## config.mk

```make
export PLATFORM = asap7
export DESIGN_NAME = uart_mem_bridge
export DESIGN_NICKNAME = d
export VERILOG_FILES = /design/src/rtl/uart_mem_bridge.sv
export SDC_FILE = /design/constraint.sdc
export NUM_CORES = 1
export LEC_CHECK = 0
export BUFFER_PORTS_ARGS = -buffer_cell BUFx2_ASAP7_75t_R
export CORE_MARGIN = 2
export CORE_UTILIZATION = 45
export CORNER = TC
export DETAILED_ROUTE_END_ITERATION = 10
export HOLD_SLACK_MARGIN = 3.0
export PLACE_DENSITY = 0.76
export SLEW_MARGIN = 20
export SYNTH_ARGS = -nofsm -noshare
export SYNTH_HDL_FRONTEND = slang
export SYNTH_SLANG_ARGS = --single-unit
```

## constraint.sdc

```tcl
# times in ps, capacitances in fF
create_clock -name clk -period 464 [get_ports clk]
set_input_delay 23.2 -clock clk [delete_from_list [all_inputs] [get_ports clk]]
set_output_delay 23.2 -clock clk [all_outputs]
set_load 3 [all_outputs]
```

## src/rtl/uart_mem_bridge.sv

```systemverilog
// uart_mem_bridge: framed UART command decoder driving a single memory port (writes, burst reads, status)
module uart_mem_bridge #(
  parameter int ADDR_WIDTH     = 16,
  parameter int DATA_WIDTH     = 32,
  parameter int LEN_BYTES      = 2,
  parameter int MEM_LATENCY    = 1,
  parameter int TIMEOUT_CYCLES = 5_000_000
) (
  input  logic                  clk,
  input  logic                  reset,
  input  logic [7:0]            rx_data,
  input  logic                  rx_stb,
  output logic [7:0]            tx_data,
  output logic                  tx_stb,
  input  logic                  tx_ack,
  output logic                  mem_en,
  output logic                  mem_we,
  output logic [ADDR_WIDTH-1:0] mem_addr,
  output logic [DATA_WIDTH-1:0] mem_dw,
  input  logic [DATA_WIDTH-1:0] mem_dr,
  output logic                  busy,
  output logic                  err
);
  localparam int AB = ADDR_WIDTH / 8;
  localparam int DB = DATA_WIDTH / 8;
  localparam int LW = 8 * LEN_BYTES;
  localparam int TW = $clog2(TIMEOUT_CYCLES + 1);
  typedef enum logic [3:0] {IDLE, ADDR, LEN, WDATA, WRITE, RREQ, RWAIT, RSEND, RESP} state_t;
  state_t state;
  logic is_w;
  logic [LW-1:0] cnt;
  logic [DATA_WIDTH-1:0] rd;
  logic [7:0] bcnt;
  logic [1:0] lat;
  logic [TW-1:0] tmo;
  logic in_frame, blast;
  always_comb begin
    in_frame = state inside {ADDR, LEN, WDATA};
    blast = bcnt == 8'((state == ADDR ? AB : state == LEN ? LEN_BYTES : DB) - 1);
  end
  assign busy = state != IDLE;
  // mem_addr and mem_dw double as the address and write-word shift registers
  always_ff @(posedge clk) begin
    if (reset) begin
      state    <= IDLE;
      is_w     <= 1'b0;
      cnt      <= '0;
      rd       <= '0;
      bcnt     <= '0;
      lat      <= '0;
      tmo      <= '0;
      tx_data  <= '0;
      tx_stb   <= 1'b0;
      mem_en   <= 1'b0;
      mem_we   <= 1'b0;
      mem_addr <= '0;
      mem_dw   <= '0;
      err      <= 1'b0;
    end else begin
      mem_en <= 1'b0;
      mem_we <= 1'b0;
      tmo    <= (rx_stb || !in_frame) ? '0 : tmo + 1'b1;
      if (in_frame && !rx_stb && tmo == TW'(TIMEOUT_CYCLES - 1)) begin
        err   <= 1'b1;
        state <= IDLE;
      end else begin
        case (state)
          IDLE: if (rx_stb) begin
            bcnt <= '0;
            if (rx_data == 8'h57 || rx_data == 8'h52) begin
              is_w  <= rx_data == 8'h57;
              state <= ADDR;
            end else if (rx_data == 8'h53) begin
              tx_data <= {6'b0, err, 1'b0};
              tx_stb  <= 1'b1;
              err     <= 1'b0;
              state   <= RESP;
            end else err <= 1'b1;
          end
          ADDR: if (rx_stb) begin
            mem_addr <= (mem_addr << 8) | ADDR_WIDTH'(rx_data);
            bcnt     <= blast ? 8'd0 : bcnt + 8'd1;
            state    <= blast ? LEN : ADDR;
          end
          LEN: if (rx_stb) begin
            cnt  <= (cnt << 8) | LW'(rx_data);
            bcnt <= blast ? 8'd0 : bcnt + 8'd1;
            if (blast) begin
              state  <= is_w ? WDATA : RREQ;
              mem_en <= !is_w;
            end
          end
          WDATA: if (rx_stb) begin
            mem_dw <= (mem_dw << 8) | DATA_WIDTH'(rx_data);
            bcnt   <= blast ? 8'd0 : bcnt + 8'd1;
            if (blast) begin
              mem_en <= 1'b1;
              mem_we <= 1'b1;
              state  <= WRITE;
            end
          end
          WRITE: begin
            mem_addr <= mem_addr + 1'b1;
            if (cnt == '0) begin
              tx_data <= 8'h4B;
              tx_stb  <= 1'b1;
              state   <= RESP;
            end else begin
              cnt   <= cnt - 1'b1;
              state <= WDATA;
            end
          end
          RREQ: begin
            lat   <= 2'd1;
            state <= RWAIT;
          end
          RWAIT: if (lat == 2'(MEM_LATENCY)) begin
            tx_data <= mem_dr[DATA_WIDTH-1 -: 8];
            rd      <= mem_dr << 8;
            tx_stb  <= 1'b1;
            bcnt    <= '0;
            state   <= RSEND;
          end else lat <= lat + 2'd1;
          RSEND: if (tx_ack && tx_stb) begin
            if (blast) begin
              bcnt   <= '0;
              tx_stb <= 1'b0;
              if (cnt != '0) begin
                cnt      <= cnt - 1'b1;
                mem_addr <= mem_addr + 1'b1;
                mem_en   <= 1'b1;
                state    <= RREQ;
              end else state <= IDLE;
            end else begin
              bcnt    <= bcnt + 8'd1;
              tx_data <= rd[DATA_WIDTH-1 -: 8];
              rd      <= rd << 8;
            end
          end
          RESP: if (tx_ack && tx_stb) begin
            tx_stb <= 1'b0;
            state  <= IDLE;
          end
          default: state <= IDLE;
        endcase
      end
    end
  end
endmodule

```

## asap7_excerpts/config.mk

```make
# Some lines of asap7/config.mk
# The design's config.mk overrides what is set with ?=.
export DONT_USE_CELLS          = *x1p*_ASAP7* *xp*_ASAP7*
export DONT_USE_CELLS          += SDF* ICG*
export PLACE_DENSITY ?= 0.60
export MIN_ROUTING_LAYER       ?= M2
export MIN_CLK_ROUTING_LAYER   ?= M4
export MAX_ROUTING_LAYER       ?= M7
```

## asap7_excerpts/tech.lef

```lef
# Some lines of asap7/lef/asap7_tech_1x_201209.lef
LAYER M1
  TYPE ROUTING ;
  DIRECTION VERTICAL ;
  PITCH 0.036 ;
  WIDTH 0.018 ;
END M1
LAYER M2
  TYPE ROUTING ;
  DIRECTION HORIZONTAL ;
  WIDTH 0.018 ;
  PITCH 0.045 0.036 ;
END M2
LAYER M3
  TYPE ROUTING ;
  DIRECTION VERTICAL ;
  PITCH 0.036 ;
  WIDTH 0.018 ;
END M3
LAYER M4
  TYPE ROUTING ;
  DIRECTION HORIZONTAL ;
  PITCH 0.048 ;
  WIDTH 0.024 ;
END M4
LAYER M5
  TYPE ROUTING ;
  DIRECTION VERTICAL ;
  PITCH 0.048 ;
  WIDTH 0.024 ;
END M5
LAYER M6
  TYPE ROUTING ;
  DIRECTION HORIZONTAL ;
  PITCH 0.064 ;
  WIDTH 0.032 ;
END M6
LAYER M7
  TYPE ROUTING ;
  DIRECTION VERTICAL ;
  PITCH 0.064 ;
  WIDTH 0.032 ;
  TYPE ROUTING ;
  DIRECTION VERTICAL ;
END M7
# Some lines of asap7/lef/asap7sc7p5t_28_R_1x_220121a.lef
SITE asap7sc7p5t
  CLASS CORE ;
  SIZE 0.054 BY 0.270 ;
END asap7sc7p5t
```

## asap7_excerpts/setRC.tcl

```tcl
# Some lines of asap7/setRC.tcl
# kohm/um and fF/um, for estimates until the routed wires are extracted.
set_layer_rc -layer M2 -resistance 4.62311E-02 -capacitance 1.84542E-01
set_layer_rc -layer M3 -resistance 3.63251E-02 -capacitance 1.53955E-01
set_layer_rc -layer M4 -resistance 2.03083E-02 -capacitance 1.89434E-01
set_layer_rc -layer M5 -resistance 1.93005E-02 -capacitance 1.71593E-01
set_layer_rc -layer M6 -resistance 1.18619E-02 -capacitance 1.76146E-01
set_layer_rc -layer M7 -resistance 1.25311E-02 -capacitance 1.47030E-01
set_wire_rc -signal -resistance 3.23151E-02 -capacitance 1.73323E-01
set_wire_rc -clock -resistance 5.13971E-02 -capacitance 1.44549E-01
```

## asap7_excerpts/cells.lib

```liberty
/* Excerpt of the cell library that the flow read, with its values unchanged. It holds, for a
   selection of cell families, the type with the most instances after synthesis of run 1. It also
   covers part of the worst setup path after layout of run 1. Delay tables are given for some arcs
   of that path, cut to the rows and columns near its slews and loads. Of an arc's conditions, only
   those that set its delay on the path are kept. Units and nominal conditions, the same in each
   file, are given once. Everything else is left out. */
/* asap7/lib/NLDM/asap7sc7p5t_AO_RVT_TT_nldm_211120.lib.gz */
library (asap7sc7p5t_AO_RVT_TT_nldm_211120) {
  delay_model : table_lookup;
  capacitive_load_unit (1,ff);
  leakage_power_unit : "1pW";
  time_unit : "1ps";
  voltage_unit : "1V";
  input_threshold_pct_fall : 50;
  input_threshold_pct_rise : 50;
  nom_temperature : 25;
  nom_voltage : 0.7;
  output_threshold_pct_fall : 50;
  output_threshold_pct_rise : 50;
  slew_lower_threshold_pct_fall : 10;
  slew_lower_threshold_pct_rise : 10;
  slew_upper_threshold_pct_fall : 90;
  slew_upper_threshold_pct_rise : 90;
  operating_conditions (PVT_0P7V_25C) {
    process : 1;
    temperature : 25;
    voltage : 0.7;
  }
  lu_table_template (delay_template_7x7_x1) {
    variable_1 : input_net_transition;
    variable_2 : total_output_net_capacitance;
  }
  cell (AOI211x1_ASAP7_75t_R) {
    area : 0.17496;
    pin (Y) {
      direction : output;
      function : "(!A1 * !B * !C) + (!A2 * !B * !C)";
      max_capacitance : 46.08;
      timing () {
        related_pin : "C";
        timing_sense : negative_unate;
        timing_type : combinational;
        when : "(!A1 * A2 * !B)";
        cell_fall (delay_template_7x7_x1) {
          index_1 ("5, 10, 20, 40");
          index_2 ("1.44, 2.88");
          values ( \
            "10.0594, 14.8623", \
            "11.7509, 16.6081", \
            "15.1562, 20.1221", \
            "20.148, 26.6093" \
          );
        }
      }
    }
    pin (A1) {
      direction : input;
      capacitance : 0.821352;
      rise_capacitance : 0.813361;
      fall_capacitance : 0.821352;
    }
    pin (A2) {
      direction : input;
      capacitance : 0.905058;
      rise_capacitance : 0.889274;
      fall_capacitance : 0.905058;
    }
    pin (B) {
      direction : input;
      capacitance : 0.880672;
      rise_capacitance : 0.866963;
      fall_capacitance : 0.880672;
    }
    pin (C) {
      direction : input;
      capacitance : 0.96419;
      rise_capacitance : 0.96419;
      fall_capacitance : 0.96351;
    }
  }
}
/* asap7/lib/NLDM/asap7sc7p5t_INVBUF_RVT_TT_nldm_220122.lib.gz */
library (asap7sc7p5t_INVBUF_RVT_TT_nldm_211120) {
  lu_table_template (delay_template_7x7_x1) {
    variable_1 : input_net_transition;
    variable_2 : total_output_net_capacitance;
  }
  cell (BUFx2_ASAP7_75t_R) {
    area : 0.0729;
    pin (Y) {
      direction : output;
      function : "A";
      max_capacitance : 92.16;
      timing () {
        related_pin : "A";
        timing_sense : positive_unate;
        timing_type : combinational;
        cell_rise (delay_template_7x7_x1) {
          index_1 ("5, 10, 20");
          index_2 ("1.44, 2.88");
          values ( \
            "17.1391, 20.4947", \
            "18.9382, 22.2233", \
            "22.2077, 25.515" \
          );
        }
      }
    }
    pin (A) {
      direction : input;
      capacitance : 0.534279;
      rise_capacitance : 0.534279;
      fall_capacitance : 0.53423;
    }
  }
  cell (INVx1_ASAP7_75t_R) {
    area : 0.04374;
    leakage_power () {
      value : 51.1588;
    }
    pin (Y) {
      direction : output;
      function : "!A";
      max_capacitance : 46.08;
    }
    pin (A) {
      direction : input;
      capacitance : 0.619928;
      rise_capacitance : 0.619928;
      fall_capacitance : 0.619647;
    }
  }
}
/* asap7/lib/NLDM/asap7sc7p5t_OA_RVT_TT_nldm_211120.lib.gz */
library (asap7sc7p5t_OA_RVT_TT_nldm_211120) {
  cell (OA211x2_ASAP7_75t_R) {
    area : 0.11664;
    leakage_power () {
      value : 158.446;
    }
    pin (Y) {
      direction : output;
      function : "(A1 * B * C) + (A2 * B * C)";
      max_capacitance : 92.16;
    }
    pin (A1) {
      direction : input;
      capacitance : 0.488092;
      rise_capacitance : 0.483123;
      fall_capacitance : 0.488092;
    }
    pin (A2) {
      direction : input;
      capacitance : 0.516908;
      rise_capacitance : 0.516651;
      fall_capacitance : 0.516908;
    }
    pin (B) {
      direction : input;
      capacitance : 0.393812;
      rise_capacitance : 0.393812;
      fall_capacitance : 0.387549;
    }
    pin (C) {
      direction : input;
      capacitance : 0.404454;
      rise_capacitance : 0.404454;
      fall_capacitance : 0.395856;
    }
  }
}
/* asap7/lib/NLDM/asap7sc7p5t_SEQ_RVT_TT_nldm_220123.lib */
library (asap7sc7p5t_SEQ_RVT_TT_nldm_220123) {
  cell (DFFHQNx1_ASAP7_75t_R) {
    area : 0.2916;
    leakage_power () {
      value : 229.737;
    }
    pin (QN) {
      direction : output;
      function : "IQN";
      max_capacitance : 46.08;
    }
    pin (CLK) {
      direction : input;
      capacitance : 0.474736;
      rise_capacitance : 0.474467;
      fall_capacitance : 0.474736;
    }
    pin (D) {
      direction : input;
      capacitance : 0.558822;
      rise_capacitance : 0.558822;
      fall_capacitance : 0.555706;
    }
    ff (IQN,IQNN) {
      clocked_on : "CLK";
      next_state : "!D";
    }
  }
}
/* asap7/lib/NLDM/asap7sc7p5t_SIMPLE_RVT_TT_nldm_211120.lib.gz */
library (asap7sc7p5t_SIMPLE_RVT_TT_nldm_211120) {
  lu_table_template (delay_template_7x7_x1) {
    variable_1 : input_net_transition;
    variable_2 : total_output_net_capacitance;
  }
  cell (AND4x1_ASAP7_75t_R) {
    area : 0.10206;
    pin (Y) {
      direction : output;
      function : "(A * B * C * D)";
      max_capacitance : 46.08;
      timing () {
        related_pin : "D";
        timing_sense : positive_unate;
        timing_type : combinational;
        cell_rise (delay_template_7x7_x1) {
          index_1 ("20, 40, 80");
          index_2 ("2.88, 5.76, 11.52");
          values ( \
            "43.1849, 55.4628, 78.6047", \
            "45.865, 58.1706, 81.3226", \
            "50.0161, 62.5208, 85.8363" \
          );
        }
      }
    }
    pin (A) {
      direction : input;
      capacitance : 0.59462;
      rise_capacitance : 0.593463;
      fall_capacitance : 0.59462;
    }
    pin (B) {
      direction : input;
      capacitance : 0.552521;
      rise_capacitance : 0.552521;
      fall_capacitance : 0.541169;
    }
    pin (C) {
      direction : input;
      capacitance : 0.549304;
      rise_capacitance : 0.549304;
      fall_capacitance : 0.53609;
    }
    pin (D) {
      direction : input;
      capacitance : 0.567779;
      rise_capacitance : 0.567779;
      fall_capacitance : 0.554802;
    }
  }
  cell (NAND2x1_ASAP7_75t_R) {
    area : 0.08748;
    leakage_power () {
      value : 91.2355;
    }
    pin (Y) {
      direction : output;
      function : "(!A) + (!B)";
      max_capacitance : 46.08;
    }
    pin (A) {
      direction : input;
      capacitance : 0.990183;
      rise_capacitance : 0.990183;
      fall_capacitance : 0.953971;
    }
    pin (B) {
      direction : input;
      capacitance : 0.990331;
      rise_capacitance : 0.988843;
      fall_capacitance : 0.990331;
    }
  }
  cell (NAND3x1_ASAP7_75t_R) {
    area : 0.16038;
    pin (Y) {
      direction : output;
      function : "(!A) + (!B) + (!C)";
      max_capacitance : 46.08;
      timing () {
        related_pin : "C";
        timing_sense : negative_unate;
        timing_type : combinational;
        cell_rise (delay_template_7x7_x1) {
          index_1 ("40, 80");
          index_2 ("5.76, 11.52");
          values ( \
            "47.869, 70.7125", \
            "63.0494, 86.2338" \
          );
        }
      }
    }
    pin (A) {
      direction : input;
      capacitance : 1.29358;
      rise_capacitance : 1.29249;
      fall_capacitance : 1.29358;
    }
    pin (B) {
      direction : input;
      capacitance : 1.26033;
      rise_capacitance : 1.26033;
      fall_capacitance : 1.20717;
    }
    pin (C) {
      direction : input;
      capacitance : 1.208;
      rise_capacitance : 1.208;
      fall_capacitance : 1.14982;
    }
  }
}
```

### Word-level counts from Yosys, hierarchy flattened

Index checks and enable logic that the tools add are counted.

| word-level totals | value |
|---|---|
| bits in registers | 146 |
| latch bits | 0 |
| bits in writable memories | 0 |
| memory bits (read-only) | 0 |
| bits of input ports | 44 |
| output and inout port bits | 61 |
| memories kept | 0 |

| operators by class | value |
|---|---|
| $add $sub $neg | 6 |
| multiply operators | 0 |
| divide/modulo/power cells | 0 |
| $lt $le $gt $ge | 0 |
| equal/unequal tests | 34 |
| shift-type cells | 0 |
| mux-type cells | 72 |
| bitwise operators | 5 |
| reductions and logical operators | 37 |

Operators with widths:

| kind | count |
|---|---|
| two-way mux 16 bit | 9 |
| two-way mux 32 bit | 3 |
| two-way mux 8 bit | 12 |
| one-hot mux 16 bit (3 select lines) | 2 |
| one-hot mux 32 bit (2 select lines) | 1 |
| one-hot mux 8 bit (4 select lines) | 2 |
| two-way mux 4 bit | 13 |
| != test 2 bit, second input constant | 18 |
| one-hot mux 4 bit (9 select lines) | 1 |
| OR 16 x 8 -> 16 bit | 2 |
| OR 32 x 8 -> 32 bit | 1 |
| equality test 8 x 7 -> 1 bit, second input constant | 3 |
| adder 23 x 1 -> 23 bit, second input constant | 1 |
| equality test 23 bit, second input constant | 1 |
| two-way mux 1 bit | 20 |
| adder 16 x 1 -> 16 bit, second input constant | 1 |
| equality test 4 x 3 -> 1 bit, second input constant | 4 |
| logical NOT 16 bit | 1 |
| nonzero test 16 bit | 1 |
| subtractor 16 x 1 -> 16 bit, second input constant | 1 |
| two-way mux 3 bit | 4 |
| AND reduction 6 bit | 2 |
| nonzero test 4 bit | 3 |
| AND reduction 11 bit | 1 |
| other kinds (30) | 47 |

### Logic depth before layout (Yosys ltp)

Gate-level depths: netlist of run 1.

| depth | value |
|---|---|
| word-level depth | 8 |
| depth in mapped cells | 10 |

### Worst setup path before layout of run 1

Ideal clock, no wire load.

| timing path | value |
|---|---|
| path type | reg2reg |
| from | reg tmo[0] |
| to | reg tmo[22] |
| library setup time | 17.3 ps |
| data arrival time | 366.7 ps |
| setup slack | 80.0 ps |
| cell stages (with the launch flop) | 9 |
| buffers on the path | 1 |
| cell sequence | DFFHQNx1 -> OR5x1 -> OR5x1 -> BUFx3 -> OR4x1 -> OR3x1 -> OR4x1 -> XNOR2x1 -> AND2x2 |

| on the way | value |
|---|---|
| longest elaborated chain between the ends | 1 |

Ends and longest elaborated chain:

| element | line | text |
|---|---|---|
| start: declaration | 35 | `logic [TW-1:0] tmo;` |
| start signal: assignment | 62 | `tmo <= (rx_stb \|\| !in_frame) ? '0 : tmo + 1'b1;` |
| adder 23 x 1 -> 23 bit | 62 |  |

Every way passes these cells.
A chain may end at the register's enable or synchronous reset.

### Worst setup path after layout of run 1

| timing path | value |
|---|---|
| from | reg state[2] |
| to | reg tx_data[5] |

| on the way | value |
|---|---|
| longest elaborated chain between the ends | 7 |
| elaborated cells between the ends (all ways) | 25 |
| those cells by class | add/sub (1); eq/ne (14); mux (3); bitwise (1); reduce/logical (6) |

Ends and longest elaborated chain:

| element | line | text |
|---|---|---|
| start: declaration | 29 | `state_t state;` |
| start signal: assignment | 83 | `state <= blast ? LEN : ADDR;` |
| start signal: assignment | 89 | `state <= is_w ? WDATA : RREQ;` |
| equality test 4 x 2 -> 1 bit | 38, 39 |  |
| two-way mux 3 bit (2 in series) | 39 | `blast = bcnt == 8'((state == ADDR ? AB : state == LEN ? LEN_BYTES : DB) - 1);` |
| subtractor 3 x 1 -> 4 bit | 39 |  |
| equality test 8 bit | 39 |  |
| != test 2 bit (no line) | -- |  |
| AND reduction 9 bit (no line) | -- |  |
| end signal: assignment | 74 | `tx_data <= {6'b0, err, 1'b0};` |
| end signal: assignment | 118 | `tx_data <= mem_dr[DATA_WIDTH-1 -: 8];` |
| end signal: assignment | 136 | `tx_data <= rd[DATA_WIDTH-1 -: 8];` |
| end: declaration | 13 | `output logic [7:0] tx_data,` |

Several ways; a longest one is shown, not always the timed one.

### Cells and area after synthesis of run 1, for the excerpt's cell types

Instances and area:

| cell | count | area (um2) |
|---|---|---|
| DFFHQNx1 | 138 | 40.241 |
| INVx1 | 109 | 4.768 |
| NAND2x1 | 101 | 8.835 |
| OA211x2 | 63 | 7.348 |
| BUFx2 | 56 | 4.082 |
| AOI211x1 | 20 | 3.499 |
| AND4x1 | 14 | 1.429 |
| NAND3x1 | 3 | 0.481 |
| other types (22) | 353 | 35.502 |
| total | 857 | 106.186 |

### Worst setup path after layout of run 1, arc by arc

With extracted wires. A load is pins plus wire; the timer also models wire resistance, so a delay can differ from the table's value at that load.

| start of the path | value |
|---|---|
| path type | reg2reg |
| clock arrival at the launching flip-flop | 84.5 ps |

Arcs:

| cell | arc | edges | wire delay to the input (ps) | input slew (ps) | fanout | load (fF) | arc delay (ps) |
|---|---|---|---|---|---|---|---|
| DFFHQNx1 | CLK -> QN | rise -> fall | 0.0 | 16.8 | 10 | 7.92 | 82.4 |
| INVx1 | A -> Y | fall -> rise | 1.2 | 70.4 | 10 | 6.76 | 54.7 |
| AND4x1 | D -> Y | rise -> rise | 0.4 | 72.9 | 11 | 7.01 | 66.3 |
| AO221x1 | A2 -> Y | rise -> rise | 0.7 | 71.3 | 1 | 1.03 | 41.3 |
| AOI211x1 | C -> Y | rise -> fall | 0.1 | 16.9 | 2 | 2.12 | 16.3 |
| NAND3x1 | C -> Y | fall -> rise | 0.3 | 40.7 | 13 | 10.66 | 66.7 |
| AO221x1 | C -> Y | rise -> rise | 2.0 | 110.7 | 1 | 0.64 | 39.8 |
| AND3x1 | C -> Y | rise -> rise | 0.0 | 13.5 | 1 | 0.70 | 24.8 |
| BUFx2 | A -> Y | rise -> rise | 0.1 | 14.5 | 1 | 0.72 | 18.8 |

| end of the path | value |
|---|---|
| data arrival time | 500.5 ps |
| required time | 534.6 ps |
| setup slack | 34.1 ps |

==> impl_metrics.csv, run 1 <==
group,metric,value,unit
sta,period_share,0.926,
yosys,ys_ff_latch,138,
cts,root_buffer,"BUFx4",
power,combPwrFrac,0.407,
worst_setup_path,path_cells,"INVx1 > AND4x1 > AO221x1 > AOI211x1 > NAND3x1 > AO221x1 > AND3x1 > BUFx2",
worst_setup_path,slowest_stage,"DFFHQNx1",
worst_setup_path,critical-path-top-delay-family,"simple AND/OR/NAND/NOR gates",
outcome,status,"finished, final reports clean",
yosys,syn_inst,857,
route,viasPerCell,7.30,
worst_setup_path,startpoint,"state[2]",
layout,regArea,40.2,sq um
power,peakVddDrop,4.72,mV
worst_setup_path,crit-reg2reg-launch,"state[2]",
worst_setup_path,reg2regPathDepth,8,
cts,clock_sinks,138,
sta,fmax,2330,MHz
cts,clk_pin_slew_worst_paths,17,ps
power,p_sw_frac,0.375,
yosys,synthArstFlopShare,0,
cts,cts_resized,0,
power,totalPowerFinal,1480,uW
placed_design,dp_hpwl,1630,microns
worst_setup_path,rrSetupSlack,34,ps
worst_setup_path,path_buf_inv,2,
placed_design,placedCellCount,1032,
route,wl,2370,microns
sta,fin_skew,6.71,ps
layout,final-instance-count-excl-fill,1147,
floorplanning,core-area,231,sq um
sta,whs,6.93,ps
cts,clock_latency,86,ps
floorplanning,die_h,19.4,microns
yosys,seq_area_frac_synth,0.379,
global_routing,grt_pass1_wl,3770,microns
worst_setup_path,endpoint_kind,"flop",
route,drt_iter0_drc,255,
layout,nNetsFinal,1066,
yosys,syn_area_per_cell,0.124,sq um
sta,rsz0062_at_grt,"false",
yosys,yosys_warnings,1,
floorplanning,die_area,375,sq um
global_routing,track_usage,0.0756,
worst_setup_path,startpoint_type,"flop",
route,routedWlPerCell,2.07,microns
yosys,synth.distinct_cells,30,
yosys,synth_area,106,sq um
layout,layout_commonest_cell,"BUFx2",
sta,setup_viol,0,
layout,areaGrowthSynthToFinish,20.6,%
power,powerDensity,11600,nW/um^2
worst_setup_path,cp_common_cell,"AO221x1",
route,drtPass1Iterations,4,
route,drc,0,
worst_hold_path,min_path_type,"input pin to flop",
cts,cts-hold-fix-buffers,81,
layout,utilization,0.554,
cts,cts_tree,"done",
worst_setup_path,slowest_delay,82,ps
flow_run,maxCapViolCount,0,
layout,fillers,1093,
power,clockPowerShare,0.279,
route,dr_wl_m4,267,microns
floorplanning,die_x,19.4,microns
global_routing,grt_overflow,0,
power,power_leakage,0.119,uW
layout,diodes,0,
route,ant_nets,0,
route,dr_wl_m3,1110,microns
sta,hold_violations,0,
sta,fin_crit,430,ps
cts,cts_setup_buffers,0,
power,p_int,925,uW
worst_setup_path,crit_end,"tx_data[5]",
sta,tns,0,ps
yosys,synth_nets,901,
worst_setup_path,cp_data_arrival_time,501,ps
floorplanning,io_pins,105,
cts,cts_buffers,17,
sta,worst_pin_slew,153,ps
global_routing,grt_start_max_net_pins,65,
layout,multi_input_area,57.0,sq um
sta,slew_headroom,0.521,
worst_setup_path,setup.worst_path.class,"flop to flop",
placed_design,io_buffer_count,104,
worst_setup_path,worst-path-stages,8,
power,switchingPower,556,uW
layout,layout_common_cells,"BUFx2 (187), DFFHQNx1 (138), INVx1 (108), NAND2x1 (101), OA211x2 (63)",
route,vias,8372,
cts,clockBufferDepth,2,
worst_setup_path,required,535,ps
global_routing,grt_pass1_vias,7716,
sta,slew_violations,0,
layout,drive_gt1_frac,0.367,
route,m2Wirelength,922,microns
cts,htreeDepth,4,
placed_design,gp_congestion,0.560,
worst_setup_path,r2r-end,"tx_data[5]",
worst_hold_path,hp-start,"rx_data[6]",
floorplanning,fp-row-count,56,
power,power_frac_seq,0.313,
worst_setup_path,path_max_fanout,13,
floorplanning,start_util,0.460,
yosys,synth-main-ff-cell,"DFFHQNx1",
route,top_layer,"M6",
worst reg2reg max path: cells and delay by family, from the launching register on:
family                 cells  stage delay, ps
AOI/OAI and AO/OA          3             100
and+or+nand+nor            3             159
DFF                        1              82
buffers and inverters      2              75
worst min-delay path by stage:
stage                     cells after the start   endpoint
after floorplan                               1  mem_dw[0]
after global placement                        1     rd[16]
after detailed placement                      1     rd[21]
after CTS                                     4     cnt[6]
after global routing                          4  mem_dw[4]
final                                         4     cnt[6]
cell families (layout without fill, tap and decap cells):
| group | after synthesis | in the layout | synth area share |
|---|---|---|---|
| adders and majority gates | 1 | 1 | 0.00124 |
| AOI/OAI and AO/OA | 239 | 239 | 0.264 |
| DFF | 138 | 138 | 0.379 |
| buffers and inverters | 166 | 344 | 0.0842 |
| xor gates and xnor gates | 7 | 7 | 0.0107 |
| and+or+nand+nor | 306 | 306 | 0.261 |
routing by layer:
| metal | vias to the layer above | track usage |
|---|---|---|
| M4 | 71 | 0.0289 |
| M5 | 3 | 0.0165 |
| M6 | 0 | 0 |
| M1 | 3329 | - |
| M7 | - | 0 |
| M3 | 507 | 0.148 |
| M2 | 4462 | 0.175 |
cell type report:
cell class,instances,area share
well taps,112,0.0255
repair buffers,203,0.120
flip-flops and latches,138,0.314
multi-input cells,553,0.445
inverters,109,0.0373
clock buffers,21,0.0381
clock inverters,11,0.0198
synth_stat cells (4+ instances only):
cell type / instances / area [sq um]
OAI21x1: 16 / 1.87
DFFHQNx1: 138 / 40.2
AND4x1: 14 / 1.43
AOI221x1: 4 / 0.816
OR4x1: 14 / 1.43
OA211x2: 63 / 7.35
OR2x2: 17 / 1.49
AO32x1: 25 / 2.92
AOI211x1: 20 / 3.50
AOI21x1: 18 / 2.10
OA21x2: 21 / 2.14
AND3x1: 50 / 4.37
BUFx2: 56 / 4.08
AO21x1: 54 / 4.72
AND2x2: 36 / 3.15
AND5x1: 7 / 0.816
INVx1: 109 / 4.77
NAND2x1: 101 / 8.84
OR3x1: 29 / 2.54
XOR2x2: 4 / 0.642
AO221x1: 12 / 1.75
OR5x1: 5 / 0.583
NOR2x1: 30 / 2.62
state kept, by name, indices dropped and copies added (netlist names):
register,cells
mem_addr,16
err,1
mem_dw,32
cnt,16
tx_stb,1
mem_we,1
is_w,1
state,4
mem_en,1
lat,2
tx_data,8
tmo,23
rd,24
bcnt,8
per-stage QoR:
stage,setup WS (ps),cell area (sq um)
after CTS,41.5,128
after global placement,64.6,115
after floorplan,80.0,106
final,34.1,128
after detailed placement,59.3,115
after global routing,24.9,128
power groups by stage:
| stage | sequential (uW) | clock, uW | combinational (uW) |
|---|---|---|---|
| 2_1_floorplan | 464 | 0 | 509 |
| 3_3_place_gp | 476 | 0 | 578 |
| 3_5_place_dp | 476 | 0 | 581 |
| 4_1_cts | 464 | 416 | 600 |
| 5_1_grt | 466 | 428 | 630 |
| 6_report | 464 | 413 | 604 |
Note: power is estimated with default switching activity, not from simulation.
==> run 2, diff against run 1 <==
--- a/config.mk
+++ b/config.mk
@@ -12,6 +12,7 @@
 export DETAILED_ROUTE_END_ITERATION = 10
 export HOLD_SLACK_MARGIN = 3.0
 export PLACE_DENSITY = 0.76
+export SETUP_SLACK_MARGIN = 40.0
 export SLEW_MARGIN = 20
 export SYNTH_ARGS = -nofsm -noshare
 export SYNTH_HDL_FRONTEND = slang
==> run 2 against run 1 <==
Compared with the run above:
- largest cell class unchanged
- maximum frequency up 3.3%
- sequential power barely moved
- core utilization about the same
==> impl_metrics.csv, run 2 (synthesis gave the netlist of run 1 again) <==
group,metric,value,unit
route,ant_nets,0,
cts,clk_pin_slew_worst_paths,17,ps
layout,largest_reg_flops,32,
layout,diodes,0,
global_routing,track_usage,0.0756,
cts,clock_sinks,138,
placed_design,io_buffer_count,104,
worst_hold_path,whs_endpoint,"cnt[6]",
sta,fmax,2400,MHz
worst_setup_path,r2r-end,"cnt[9]",
cts,cts_tree,"done",
route,drt_iter0_drc,257,
worst_hold_path,hold_path_depth,4,
worst_hold_path,hp-start,"rx_data[6]",
floorplanning,die_h,19.4,microns
worst_hold_path,min_path_type,"input pin to flop",
sta,rsz0062_at_grt,"true",
worst_setup_path,crit-reg2reg-launch,"state[2]",
route,drtPass1Iterations,4,
sta,worst_pin_slew,154,ps
power,clockPowerShare,0.278,
cts,root_buffer,"BUFx4",
layout,top_regs,"mem_dw: 32 flops, rd: 24 flops, tmo: 23 flops",
cts,cts_buffers,17,
worst_setup_path,setup.worst_path.class,"flop to flop",
cts,clock_latency,87,ps
sta,setup_viol,0,
layout,nNetsFinal,1065,
cts,clockBufferDepth,2,
floorplanning,io_pins,105,
route,wl,2370,microns
worst_setup_path,rrSetupSlack,48,ps
route,viasPerCell,7.29,
route,routedWlPerCell,2.07,microns
power,combPwrFrac,0.409,
worst_setup_path,reg2regPathDepth,8,
sta,fin_crit,416,ps
flow_run,maxCapViolCount,0,
placed_design,post-place-ws,59.3,ps
floorplanning,start_util,0.460,
power,power_frac_seq,0.313,
worst_setup_path,path_max_fanout,30,
sta,period_share,0.897,
global_routing,grt_pass1_vias,7709,
floorplanning,fp-row-count,56,
sta,fin_skew,7.13,ps
route,dr_wl_m4,266,microns
route,vias,8357,
placed_design,dp_hpwl,1630,microns
worst_setup_path,endpoint_kind,"flop",
layout,layout_common_cells,"BUFx2 (186), DFFHQNx1 (138), INVx1 (108), NAND2x1 (101), OA211x2 (63)",
power,switchingPower,559,uW
worst_setup_path,startpoint_type,"flop",
route,drc,0,
floorplanning,die_x,19.4,microns
route,m2Wirelength,932,microns
cts,htreeDepth,4,
sta,tns,0,ps
power,p_sw_frac,0.376,
global_routing,grt_start_max_net_pins,65,
layout,areaGrowthSynthToFinish,20.6,%
placed_design,gp_congestion,0.560,
layout,utilization,0.554,
layout,layout_commonest_cell,"BUFx2",
sta,slew_violations,0,
floorplanning,core-area,231,sq um
power,power_leakage,0.119,uW
sta,hold_violations,0,
layout,drive_gt1_frac,0.368,
sta,fin_ws,47.8,ps
sta,slew_headroom,0.519,
worst_setup_path,cp_data_arrival_time,495,ps
worst_setup_path,required,543,ps
route,dr_wl_m3,1110,microns
power,peakVddDrop,4.70,mV
power,p_int,925,uW
power,powerDensity,11600,nW/um^2
floorplanning,die_area,375,sq um
outcome,status,"finished, final reports clean",
layout,regMostFlops,"mem_dw",
global_routing,grt_overflow,0,
global_routing,grt_pass1_wl,3770,microns
## run 2: cell count changes in the layout (fill, tap and decap cells not counted), sizes merged
cell / before / now
BUF: 224 / 223
## run 2: how the worst max path moves through the flow
stage                  start          to  slack [ps]  depth (start not counted)
finish              state[2]      cnt[9]          48                          8
global route        state[1]      rd[15]          39                          7
CTS                 state[1]  tx_data[2]          44                          8
detailed placement    tmo[0]     tmo[22]          59                          7
global placement      tmo[0]     tmo[22]          65                          7
floorplan             tmo[0]     tmo[22]          80                          8
## run 2: what timing repair did
action / CTS / global route
endpoints found under the hold margin: 54 / 2
endpoints found under the setup margin: 0 / 3
resized for setup: 0 / 1
setup buffers: 0 / 0
hold buffers: 80 / 2
## run 2: layout make-up
| class | count | area (sq um) |
|---|---|---|
| Clock buffer | 21 | 4.88 |
| Clock inverter | 11 | 2.54 |
| Fill cell | 1094 | 103 |
| Inverter | 109 | 4.78 |
| Multi-Input combinational cell | 553 | 57.1 |
| Sequential cell | 138 | 40.2 |
| Tap cell | 112 | 3.27 |
| Timing Repair Buffer | 202 | 15.3 |
## run 2: metrics by stage
step,power (uW),cells,area [sq um],hold slack (ps)
2_1_floorplan,973,857,106,42.6
3_3_place_gp,1050,1032,115,57.1
3_5_place_dp,1060,1032,115,57.3
4_1_cts,1480,1144,128,3.92
5_1_grt,1530,1146,128,3.40
6_report,1480,1146,128,6.46
## run 2: per-layer routing
layer / global-route usage / up-vias / share of wire
M5: 0.0165 / 0 / 0.025
M4: 0.0289 / 59 / 0.11
M1: - / 3327 / -
M7: 0 / - / 0
M3: 0.148 / 490 / 0.47
M6: 0 / 0 / 0
M2: 0.175 / 4481 / 0.39
## run 2: worst max-delay path, stage by stage (launching register included)
cell      delay (ps)
DFFHQNx1          83
INVx1             55
AND3x1            49
AND5x1            46
OR3x1             24
NOR2x1            14
BUFx3             44
OA211x2           61
OA21x2            24
## run 2: power by group through the flow
stage	Sequential [uW]	Combinational (uW)	Clock, uW
3_3_place_gp	476	578	0
6_report	464	606	413
3_5_place_dp	476	581	0
4_1_cts	464	599	416
5_1_grt	466	633	428
2_1_floorplan	464	509	0
